===== src/rtl/cpu_datapath.sv =====
// cpu_datapath: bus-based datapath of the basic CPU (IR, R0-R7, A, G, shared bus, add/sub ALU).
// Condition flags flag_z/flag_c are built only when BASIC_CPU_FLAGS_EN is defined.
module cpu_datapath #(
  parameter int DATA_W = 9
) (
  input  logic              clock,
  input  logic              resetn,
  input  logic [DATA_W-1:0] DIN,
  input  logic              IRin,
  input  logic              DINout,
  input  logic              Gout,
  input  logic [7:0]        Rout,
  input  logic [7:0]        Rin,
  input  logic              Ain,
  input  logic              Gin,
  input  logic              AddSub,
  output logic [8:0]        IR,
  output logic [DATA_W-1:0] BusWires,
  input  logic [2:0]        rd_sel,
  output logic [DATA_W-1:0] rd_data,
  output logic              bus_err,
  output logic              flag_z,
  output logic              flag_c
);

  logic [DATA_W-1:0] regs_r [8];
  logic [DATA_W-1:0] a_r;
  logic [DATA_W-1:0] g_r;
  logic [DATA_W-1:0] bus_s;
  logic [8:0]        ir_r;
  logic              err_r;
  logic [9:0]        src_s;
  logic              multi_s;
  logic [DATA_W:0]   alu_s;

  // Fixed-priority bus mux: DINout > Gout > Rout[0] > ... > Rout[7]; idle bus reads 0.
  always_comb begin
    bus_s = {DATA_W{1'b0}};
    if (DINout) begin
      bus_s = DIN;
    end else if (Gout) begin
      bus_s = g_r;
    end else begin
      for (int i = 7; i >= 0; i--) begin
        if (Rout[i]) begin
          bus_s = regs_r[i];
        end else begin
          bus_s = bus_s;
        end
      end
    end
  end

  // More than one bus driver: clearing the lowest set bit leaves something behind.
  assign src_s   = {DINout, Gout, Rout};
  assign multi_s = |(src_s & (src_s - 10'd1));

  // Extended-width ALU; the top bit is carry for add and borrow for subtract.
  always_comb begin
    if (AddSub) begin
      alu_s = {1'b0, a_r} - {1'b0, bus_s};
    end else begin
      alu_s = {1'b0, a_r} + {1'b0, bus_s};
    end
  end

  // Architectural state; every strobe is obeyed on every edge.
  always_ff @(posedge clock or negedge resetn) begin
    if (!resetn) begin
      for (int i = 0; i < 8; i++) begin
        regs_r[i] <= {DATA_W{1'b0}};
      end
      a_r   <= {DATA_W{1'b0}};
      g_r   <= {DATA_W{1'b0}};
      ir_r  <= 9'd0;
      err_r <= 1'b0;
    end else begin
      for (int i = 0; i < 8; i++) begin
        if (Rin[i]) begin
          regs_r[i] <= bus_s;
        end
      end
      if (IRin) begin
        ir_r <= DIN[8:0];
      end
      if (Ain) begin
        a_r <= bus_s;
      end
      if (Gin) begin
        g_r <= alu_s[DATA_W-1:0];
      end
      if (multi_s) begin
        err_r <= 1'b1;
      end
    end
  end

`ifdef BASIC_CPU_FLAGS_EN
  logic z_r;
  logic c_r;

  // Flags track the most recent G capture and hold otherwise.
  always_ff @(posedge clock or negedge resetn) begin
    if (!resetn) begin
      z_r <= 1'b0;
      c_r <= 1'b0;
    end else if (Gin) begin
      z_r <= (alu_s[DATA_W-1:0] == {DATA_W{1'b0}});
      c_r <= alu_s[DATA_W];
    end
  end

  assign flag_z = z_r;
  assign flag_c = c_r;
`else
  assign flag_z = 1'b0;
  assign flag_c = 1'b0;
`endif

  assign IR       = ir_r;
  assign BusWires = bus_s;
  assign rd_data  = regs_r[rd_sel];
  assign bus_err  = err_r;

endmodule


===== config.mk =====
export PLATFORM = asap7
export DESIGN_NAME = cpu_datapath
export DESIGN_NICKNAME = d
export VERILOG_FILES = /design/src/rtl/cpu_datapath.sv
export SDC_FILE = /design/constraint.sdc
export NUM_CORES = 1
export LEC_CHECK = 0
export BUFFER_PORTS_ARGS = -buffer_cell BUFx2_ASAP7_75t_R
export CAP_MARGIN = 20
export CORE_MARGIN = 1
export CORE_UTILIZATION = 55
export CORNER = TC
export DETAILED_ROUTE_END_ITERATION = 7
export PLACE_DENSITY = 0.86
export SLEW_MARGIN = 20
export SYNTH_ARGS = -nofsm -noshare
export SYNTH_HDL_FRONTEND = slang
export SYNTH_SLANG_ARGS = --single-unit

===== constraint.sdc =====
# times in ps, capacitances in fF
create_clock -name clock -period 550 [get_ports clock]
set_clock_uncertainty 5 [all_clocks]
set_input_delay 0 -clock clock [delete_from_list [all_inputs] [get_ports clock]]
set_output_delay 0 -clock clock [all_outputs]
set_load 0.5 [all_outputs]

==> results.sh, run 1 <==
export IMPL_layout_drive_gt1_share=0.3752
export IMPL_initial_core_util=0.5572
export IMPL_port_buffers=63
export IMPL_setup_worst_path_end_class="flip-flop"
export IMPL_cts_inserted_buffers=9
export IMPL_core_area_um2=183.7
export IMPL_seq_area_frac_synth=0.3703
export IMPL_synthesis_area_per_instance_um2=0.1314
export IMPL_cts_root_to_sink_buffers=2
export IMPL_area_growth_synth_to_final_pct=16.44
export IMPL_ctsRootBufferMaster="BUFx4_ASAP7_75t_R"
export IMPL_insertedDiodeCount=0
export IMPL_via_count_of_the_first_global_routing_pass=7200
export IMPL_final_cell_area_um2=119.2
export IMPL_clock_power_share=0.160
export IMPL_max_freq_mhz=1812
export IMPL_post_route_drc_count=0
export IMPL_netSwitchingPower_w=0.0002554
export IMPL_ys_warnings_count=1
export IMPL_timing_max_slew_rel_slack=0.3675
export IMPL_grt_overflow_total=0
export IMPL_dr_first_iter_drc_count=219
export IMPL_place_detailed_hpwl_um=1794
export IMPL_fp_dieArea_um2=244.7
export IMPL_violations="setup timing"
export IMPL_rsz0062_at_grt="true"
export IMPL_nNetsFinal=1040
export IMPL_antenna_left=0
export IMPL_vias=8062
export IMPL_cts_htree_levels=3
export IMPL_internal_power_w=0.0004246
export IMPL_critical_path_cell_chain="INVx1 -> AND3x1 -> OA31x2 -> OA31x2 -> OR4x1 -> AND2x2 -> XNOR2x2 -> FAx1 -> FAx1 -> OA211x2 -> AOI21x1 -> AND4x1 -> MAJx2 -> AO221x1 -> AO21x1 -> AO31x2"
export IMPL_worst_path_max_fanout=4
export IMPL_cts_tree="built"
export IMPL_die_outline_height_um=15.64
export IMPL_finalCritPeriodShare=1.003
export IMPL_routed_wl_um=2529
export IMPL_clk_latency_ps=67
export IMPL_max_slew_worst_pin_slew_ps=202.4
export IMPL_worst_path_max_delay_cell="DFFASRHQNx1_ASAP7_75t_R"
export IMPL_vdd_drop_max_v=0.001825
export IMPL_power_share_switching=0.3755
export IMPL_grt_usage=0.1278
export IMPL_layout_min_cycle_time_ps=551.7
export IMPL_hold_viol=0
export IMPL_path_clk_slew_ps=29
export IMPL_grt_max_degree=68
export IMPL_floorplan_die_width_um=15.64
export IMPL_netlist_instances=779
export IMPL_p_per_area_mw_per_mm2=5706
export IMPL_grt_first_pass_wirelength_um=3898
export IMPL_timing_critical_path_arrival_ps=597
export IMPL_ys_ff_latch=100
export IMPL_routabilityCongestion=0.5884
export IMPL_detail_route_vias_per_cell=7.316
export IMPL_crit_required_ps=595
export IMPL_power_total_w=0.0006801
export IMPL_power_static_leakage_nw=76.29
export IMPL_drv_slew=0
export IMPL_drt_pass1_iterations=4
export IMPL_cpPeakStageDelay_ps=71
export IMPL_clock_sinks=100
export IMPL_async_reset_ff_frac=1.000
export IMPL_timing_critical_path_from_type="flip-flop"
export IMPL_worstSetupPathType="flip-flop to flip-flop"
export IMPL_final_ws_setup_ps=-1.749
export IMPL_wire_per_inst_um=2.295
export IMPL_std_cell_rows=50
export IMPL_seq_power_share=0.407
export IMPL_synth_lib_cells_used_distinct=44
export IMPL_place_area_um2=112.4
export IMPL_synth_area_um2=102.4
export IMPL_ys_flop_type="DFFASRHQNx1_ASAP7_75t_R"
export IMPL_final_setup_viol_count=1
export IMPL_hold_path_class="input port to asynchronous set/reset pin"
export IMPL_max_cap_violations=0
export IMPL_outcome="complete, but fails checks"
export IMPL_power_share_combinational=0.433
export IMPL_num_io_pins=66
==> routing by layer <==
metal	global-route usage	routed length [um]
M2	0.3054	853
M3	0.2675	1292
M4	0.02431	336
M5	0.02377	47
M6	0	0
M7	0	0
==> final timing paths <==
check                           start  slack, ps  cells after the start         end
setup reg to reg           regs_r[55]         -2                     16      g_r[8]
hold reg to reg                g_r[3]         58                      1      g_r[3]
hold / removal                 resetn          2                      5  regs_r[69]
max in group asynchronous      resetn        471                      6  regs_r[16]
setup / recovery           regs_r[55]         -2                     16      g_r[8]
min in group clock             Rin[7]          4                      5   regs_r[3]
==> power by group through the flow <==
stage | Combinational (W) | Sequential [W] | Clock, W
final | 0.000294 | 0.000277 | 0.000109
after detailed placement | 0.000280 | 0.000281 | 0
after global placement | 0.000276 | 0.000281 | 0
after CTS | 0.000291 | 0.000276 | 0.000109
after global routing | 0.000306 | 0.000278 | 0.000116
after floorplan | 0.000232 | 0.000273 | 0
==> critical path: cells and delay by family, from the launching register on <==
| family | cells | cell delay, ps |
|---|---|---|
| xor gates and xnor gates | 1 | 37 |
| and+or+nand+nor | 4 | 103 |
| AOI/OAI and AO/OA | 7 | 187 |
| buffers and inverters | 1 | 19 |
| adders and majority gates | 3 | 111 |
| DFF | 1 | 71 |
==> cells in the final DEF (no fill, tap or decap), drive strengths merged, types with 16 or more instances in the layout <==
cell and n:
AOI21 20, BUF 178, OA211 37, TIEHI 100, AO21 84, NAND2 106, INV 92, AND2 16
NOR2 52, OA21 93, OR3 32, DFFASRHQN 100
==> cell usage after synthesis (2+ instances only) <==
library cell,n,area share
OR4x1_ASAP7_75t_R,2,0.0020
BUFx6f_ASAP7_75t_R,3,0.0043
NOR2x1_ASAP7_75t_R,50,0.043
OA211x2_ASAP7_75t_R,37,0.042
NAND2x1_ASAP7_75t_R,105,0.090
OR3x1_ASAP7_75t_R,31,0.026
XNOR2x1_ASAP7_75t_R,2,0.0034
AO21x1_ASAP7_75t_R,84,0.072
AOI21x1_ASAP7_75t_R,20,0.023
AO221x1_ASAP7_75t_R,12,0.017
NOR3x1_ASAP7_75t_R,3,0.0047
DFFASRHQNx1_ASAP7_75t_R,100,0.37
NOR2x2_ASAP7_75t_R,2,0.0028
AOI221x1_ASAP7_75t_R,4,0.0080
OR2x2_ASAP7_75t_R,6,0.0051
AND4x1_ASAP7_75t_R,2,0.0020
BUFx2_ASAP7_75t_R,45,0.032
AND2x2_ASAP7_75t_R,16,0.014
INVx1_ASAP7_75t_R,87,0.037
AND3x1_ASAP7_75t_R,12,0.010
BUFx3_ASAP7_75t_R,7,0.0060
XNOR2x2_ASAP7_75t_R,9,0.014
AO31x2_ASAP7_75t_R,6,0.014
INVx2_ASAP7_75t_R,3,0.0017
XOR2x2_ASAP7_75t_R,4,0.0063
FAx1_ASAP7_75t_R,4,0.0080
AO22x1_ASAP7_75t_R,2,0.0026
MAJx2_ASAP7_75t_R,4,0.0051
OA21x2_ASAP7_75t_R,93,0.093
OA31x2_ASAP7_75t_R,10,0.021
==> timing repair <==
| item | in CTS | in global routing |
|---|---|---|
| setup buffers | 0 | 1 |
| hold buffers | 73 | 0 |
| endpoints found under the hold margin | 144 | 0 |
| pin swaps | 2 | 1 |
| endpoints found under the setup margin | 1 | 2 |
==> metrics by stage <==
step,util,hold WS [ps],setup WS (ps),setup TNS [ps],std cells
CTS,0.6483,1.576,2.722,0,1101
detailed placement,0.6116,21.79,-4.505,-4.505,1015
global placement,0.6116,21.38,4.790,0,1015
floorplan,-,-26.16,-21.76,-21.76,879
finish,0.6488,1.837,-1.749,-1.749,1102
global route,0.6488,1.034,-14.06,-14.06,1102
==> flip-flops by register name, indices dropped and copies added, names as in the netlist <==
signal   cells
IR           9
a_r          9
bus_err      1
g_r          9
regs_r      72
==> cell families after synthesis <==
| logic type | after synthesis | synth area share |
|---|---|---|
| AO/OA/AOI/OAI | 271 | 0.2967 |
| XOR/XNOR | 15 | 0.02379 |
| adder cells (fa/ha/maj) | 8 | 0.01310 |
| buffers and inverters | 147 | 0.08489 |
| flip-flops | 100 | 0.3703 |
| other | 2 | 0.0008546 |
| AND/OR/NAND/NOR | 236 | 0.2104 |
==> final cells by class <==
class | count | area (um^2)
Fill cell | 959 | 64.52
Timing Repair Buffer | 167 | 12.86
Clock inverter | 2 | 0.1604
Tie cell | 102 | 4.461
Multi-Input combinational cell | 530 | 55.74
Clock buffer | 11 | 1.166
Sequential cell | 100 | 37.91
Tap cell | 100 | 2.916
Inverter | 90 | 3.980
Note: power is estimated with default switching activity, not from simulation.
==> inputs of run 2 (changes only) <==
CORE_UTILIZATION = 56   (was 55)
CTS_BUF_LIST = BUFx8_ASAP7_75t_R   (was unset)
CTS_CLUSTER_DIAMETER = 25   (was unset)
PLACE_DENSITY = 0.87   (was 0.86)
SKIP_CTS_REPAIR_TIMING = 1   (was unset)
==> results.sh, run 2 (same netlist as run 1, synthesis figures left out) <==
export IMPL_ff2ff_setup_slack_ps=2
export IMPL_finalCritPeriodShare=0.9969
export IMPL_std_cell_rows=49
export IMPL_fp_dieArea_um2=240.9
export IMPL_setup_worst_path_end_class="flip-flop"
export IMPL_startpoint_of_the_worst_slack_reg_to_reg_timing_path="regs_r[54]"
export IMPL_power_static_leakage_nw=77.22
export IMPL_final_cell_area_um2=119.6
export IMPL_grt_overflow_total=0
export IMPL_outcome="completed"
export IMPL_routabilityCongestion=0.5839
export IMPL_max_slew_worst_pin_slew_ps=199.2
export IMPL_r2r_cells=16
export IMPL_worst_path_max_delay_cell="DFFASRHQNx1_ASAP7_75t_R"
export IMPL_timing_max_slew_rel_slack=0.3776
export IMPL_timing_critical_path_from_type="flip-flop"
export IMPL_clk_latency_ps=58
export IMPL_port_buffers=63
export IMPL_num_io_pins=66
export IMPL_crit_required_ps=584
export IMPL_place_area_um2=112.5
export IMPL_cts_root_to_sink_buffers=2
export IMPL_drt_pass1_iterations=4
export IMPL_max_flop_register="regs_r"
export IMPL_cpPeakStageDelay_ps=68
export IMPL_place_detailed_hpwl_um=1780
export IMPL_nNetsFinal=1021
export IMPL_cts_tree="built"
export IMPL_vias=8065
export IMPL_antenna_left=0
export IMPL_final_ws_setup_ps=1.682
export IMPL_preCtsSetupSlack_ps=-1.496
export IMPL_max_cap_violations=0
export IMPL_initial_core_util=0.5754
export IMPL_cts_htree_levels=3
export IMPL_core_area_um2=177.9
export IMPL_layout_area_seq_um2=37.91
export IMPL_mostFrequentLayoutCells="BUFx2_ASAP7_75t_R, NAND2x1_ASAP7_75t_R, DFFASRHQNx1_ASAP7_75t_R, TIEHIx1_ASAP7_75t_R, OA21x2_ASAP7_75t_R"
export IMPL_hold_path_class="input port to flip-flop"
export IMPL_wire_per_inst_um=2.301
export IMPL_final_common_cell="BUFx2_ASAP7_75t_R"
export IMPL_detail_route_vias_per_cell=7.440
export IMPL_critical_path_cell_chain="INVx1 -> AND3x1 -> OA31x2 -> OA31x2 -> OR4x1 -> AND2x2 -> XNOR2x2 -> FAx1 -> FAx1 -> OA211x2 -> AOI21x1 -> AND4x1 -> MAJx2 -> AO221x1 -> AO21x1 -> AO31x2"
export IMPL_die_outline_height_um=15.52
export IMPL_multi_input_area_um2=55.74
export IMPL_min_path_cells=3
export IMPL_layout_drive_gt1_share=0.3641
export IMPL_cpLargestDelayFamily="compound AO/OA/AOI/OAI gates"
export IMPL_ctsRootBufferMaster="BUFx8_ASAP7_75t_R"
export IMPL_p_per_area_mw_per_mm2=6016
export IMPL_timing_hold_worst_start="Rin[6]"
export IMPL_max_freq_mhz=1824
export IMPL_via_count_of_the_first_global_routing_pass=6739
export IMPL_hold_path_end="regs_r[12]"
export IMPL_grt_first_pass_wirelength_um=3620
export IMPL_layout_min_cycle_time_ps=548.3
export IMPL_vdd_drop_max_v=0.002188
export IMPL_area_growth_synth_to_final_pct=16.81
export IMPL_post_route_drc_count=0
export IMPL_path_clk_slew_ps=22
export IMPL_dr_first_iter_drc_count=271
export IMPL_grt_usage=0.1197
export IMPL_cts_inserted_buffers=9
export IMPL_final_hold_worst_slack_ps=2.339
export IMPL_worst_path_max_fanout=4
export IMPL_drv_slew=0
export IMPL_clock_sinks=100
export IMPL_final_setup_viol_count=0
export IMPL_fillers=883
export IMPL_grt_max_degree=79
export IMPL_worstSetupPathType="flip-flop to flip-flop"
export IMPL_largest_register_ffs=72
export IMPL_critical_path_n_buffers_inverters=1
export IMPL_timing_critical_path_arrival_ps=582
export IMPL_routed_wl_um=2494
export IMPL_worst_reg2reg_path_endpoint="g_r[8]"
export IMPL_floorplan_die_width_um=15.52
export IMPL_rsz0062_at_grt="true"
export IMPL_insertedDiodeCount=0
export IMPL_final_util=0.6722
export IMPL_hold_viol=0
## run 2: changes by cell type in the layout (fill, tap and decap cells not counted), moves of 2 or more
cell	change
BUFx16f_ASAP7_75t_R	+2
BUFx2_ASAP7_75t_R	-22
BUFx4_ASAP7_75t_R	-9
BUFx8_ASAP7_75t_R	+8
## run 2: final cells by class
type,instances,area share
clock buffers,10,0.01463
clock inverters,6,0.008292
inverters,90,0.03329
multi-input cells,530,0.4662
flip-flops and latches,100,0.3170
well taps,98,0.02390
tie cells,102,0.03731
repair buffers,148,0.09938
## run 2: routing by layer
metal | routed length [um] | vias to the layer above | GRT usage
M5 | 45 | 0 | 0.02210
M2 | 801 | 4419 | 0.2825
M7 | 0 | - | 0
M6 | 0 | 0 | 0
M4 | 366 | 40 | 0.03003
M1 | - | 2911 | -
M3 | 1281 | 695 | 0.2480
## run 2: worst max path at each step
| stage | startpoint | to | slack (ps) | cells past startpoint |
|---|---|---|---|---|
| floorplan | regs_r[1] | g_r[8] | -22 | 16 |
| global placement | regs_r[54] | g_r[8] | 5 | 16 |
| detailed placement | regs_r[54] | g_r[8] | -1 | 16 |
| CTS | regs_r[54] | g_r[8] | -7 | 16 |
| global route | regs_r[54] | g_r[8] | -13 | 16 |
| finish | regs_r[54] | g_r[8] | 2 | 16 |
## run 2: where the power goes
part           total (W)  switching [W]  leakage [nW]  internal (W)
sequential      0.000276      0.0000392          18.2      0.000237
clock           0.000151      0.0000827          3.06     0.0000682
combinational   0.000292       0.000145          56.0      0.000148
total           0.000719       0.000266          77.2      0.000453
## run 2: per-stage QoR
| stage | setup TNS (ps) | total power, W | instances |
|---|---|---|---|
| finish | 0 | 0.0007194 | 1084 |
| global route | -13.28 | 0.0007393 | 1084 |
| CTS | -6.808 | 0.0007086 | 1031 |
| detailed placement | -1.496 | 0.0005610 | 1015 |
| global placement | 0 | 0.0005579 | 1015 |
| floorplan | -21.76 | 0.0005051 | 879 |
## run 2: worst reg2reg max path, delay by kind of cell (launching register included)
family	cells	stage delay (ps)
compound gates	7	189
xor+xnor	1	38
buf+inv	1	19
simple gates	4	102
fa+ha+maj	3	110
flops	1	68
==> inputs of run 3 (changes only) <==
CAP_MARGIN = 10   (was 20)
CORE_UTILIZATION = 60   (was 56)
GPL_TIMING_DRIVEN = 0   (was unset)
PLACE_DENSITY = 0.89   (was 0.87)
clock period = 660 ps   (was 550 ps; I/O delays follow)
==> results.sh, run 3 (same netlist as run 1, synthesis figures left out) <==
export IMPL_outcome="completed"
export IMPL_post_route_drc_count=0
export IMPL_nNetsFinal=1037
export IMPL_setup_worst_path_end_class="flip-flop"
export IMPL_timing_critical_path_from="regs_r[1]"
export IMPL_core_area_um2=168.7
export IMPL_r2r_cells=16
export IMPL_p_per_area_mw_per_mm2=4990
export IMPL_vdd_drop_max_v=0.001630
export IMPL_worst_path_max_fanout=7
export IMPL_num_io_pins=66
export IMPL_fillers=870
export IMPL_ctsRootBufferMaster="BUFx8_ASAP7_75t_R"
export IMPL_floorplan_die_width_um=15.06
export IMPL_drt_pass1_iterations=4
export IMPL_layout_min_cycle_time_ps=625.3
export IMPL_grt_first_pass_wirelength_um=3776
export IMPL_grt_usage=0.1345
export IMPL_timing_max_slew_rel_slack=0.5550
export IMPL_crit_top_cell="FAx1_ASAP7_75t_R"
export IMPL_final_setup_viol_count=0
export IMPL_final_util=0.7170
export IMPL_multi_input_area_um2=55.68
export IMPL_cts_tree="built"
export IMPL_cts_inserted_buffers=9
export IMPL_endpoint="g_r[8]"
export IMPL_antenna_left=0
export IMPL_max_freq_mhz=1599
export IMPL_initial_core_util=0.6069
export IMPL_insertedDiodeCount=0
export IMPL_hold_viol=0
export IMPL_worst_path_max_delay_cell="DFFASRHQNx1_ASAP7_75t_R"
export IMPL_cpPeakStageDelay_ps=76
export IMPL_m3RoutedLength_um=1343
export IMPL_clock_sinks=100
export IMPL_m4RoutedLength_um=417
export IMPL_rsz0062_at_grt="false"
export IMPL_die_outline_height_um=15.06
export IMPL_worst_reg2reg_path_endpoint="g_r[8]"
export IMPL_max_cap_violations=0
export IMPL_port_buffers=46
export IMPL_crit_required_ps=695
export IMPL_dr_first_iter_drc_count=226
export IMPL_place_area_um2=113.7
export IMPL_layout_drive_gt1_share=0.3752
export IMPL_power_static_leakage_nw=78.50
export IMPL_detail_route_vias_per_cell=7.486
export IMPL_timing_critical_path_from_type="flip-flop"
export IMPL_final_hold_worst_slack_ps=0.1707
export IMPL_mostFrequentLayoutCells="BUFx2_ASAP7_75t_R, NAND2x1_ASAP7_75t_R, DFFASRHQNx1_ASAP7_75t_R, TIEHIx1_ASAP7_75t_R, OA21x2_ASAP7_75t_R"
export IMPL_hold_path_class="input port to flip-flop"
export IMPL_cts_root_to_sink_buffers=2
export IMPL_drv_slew=0
export IMPL_place_detailed_hpwl_um=1873
export IMPL_timing_critical_path_arrival_ps=661
export IMPL_final_common_cell="BUFx2_ASAP7_75t_R"
export IMPL_finalCritPeriodShare=0.9474
export IMPL_max_slew_worst_pin_slew_ps=142.4
export IMPL_fp_dieArea_um2=226.8
export IMPL_via_count_of_the_first_global_routing_pass=7028
export IMPL_layout_area_seq_um2=37.91
export IMPL_worstSetupPathType="flip-flop to flip-flop"
export IMPL_clk_latency_ps=60
export IMPL_std_cell_rows=48
export IMPL_ff2ff_setup_slack_ps=35
export IMPL_routabilityCongestion=0.6283
export IMPL_grt_max_degree=46
export IMPL_cts_htree_levels=3
export IMPL_fin_tns_setup_ps=0
export IMPL_area_growth_synth_to_final_pct=18.13
export IMPL_critical_path_cell_chain="OR3x1 -> AO221x1 -> AO31x2 -> AND2x2 -> XOR2x2 -> FAx1 -> INVx1 -> FAx1 -> FAx1 -> OA211x2 -> AOI21x1 -> AND4x1 -> MAJx2 -> AO221x1 -> AO21x1 -> AO31x2"
export IMPL_largest_register_ffs=72
export IMPL_vias=8220
export IMPL_max_flop_register="regs_r"
export IMPL_detail_route_wirelength_m2_um=780
export IMPL_top_layer_used="M5"
export IMPL_wire_per_inst_um=2.369
export IMPL_routed_wl_um=2601
export IMPL_grt_overflow_total=0
export IMPL_path_clk_slew_ps=22
export IMPL_startpoint_of_the_worst_slack_reg_to_reg_timing_path="regs_r[1]"
export IMPL_final_cell_area_um2=120.9
export IMPL_min_path_cells=4
-- run 3: cell type report --
class	instances	share of cell area
buffer	57	0.03894
timing repair buffer	107	0.06981
clock buffer	9	0.01302
inverter	90	0.03292
multi-input combinational	530	0.4605
clock inverter	7	0.01133
tie	102	0.03689
sequential	100	0.3135
tap	96	0.02315
-- run 3: where the power goes --
group          switching [W]  leakage (nW)  internal, W
logic               0.000121          57.2     0.000122
clock network      0.0000738          3.15    0.0000541
registers          0.0000350          18.2     0.000197
-- run 3: how the worst min path moves through the flow --
stage,start,endpoint
3_3_place_gp,DIN[3],IR[3]
2_1_floorplan,resetn,IR[0]
6_report,Rin[2],regs_r[48]
5_1_grt,Rin[2],regs_r[48]
3_5_place_dp,resetn,regs_r[67]
4_1_cts,resetn,regs_r[67]
-- run 3: critical path, delay by kind of cell (launching register included) --
family / cells / cell delay, ps
xor gates and xnor gates: 1 / 40
buffers and inverters: 1 / 18
DFF: 1 / 76
AOI/OAI and AO/OA: 7 / 201
and+or+nand+nor: 3 / 112
adders and majority gates: 4 / 155
-- run 3: through the flow --
step | setup WS [ps] | power [W] | std cells
floorplan | 82.21 | 0.0004207 | 879
CTS | 35.49 | 0.0005915 | 1039
finish | 34.72 | 0.0006034 | 1098
global route | 21.63 | 0.0006185 | 1098
detailed placement | 42.08 | 0.0004673 | 1023
global placement | 45.06 | 0.0004634 | 1021
-- run 3: per-layer routing --
layer / up-vias / global-route usage
M7: - / 0
M6: 0 / 0
M5: 0 / 0.02880
M4: 64 / 0.04089
M3: 777 / 0.2841
M2: 4435 / 0.3010
M1: 2944 / -
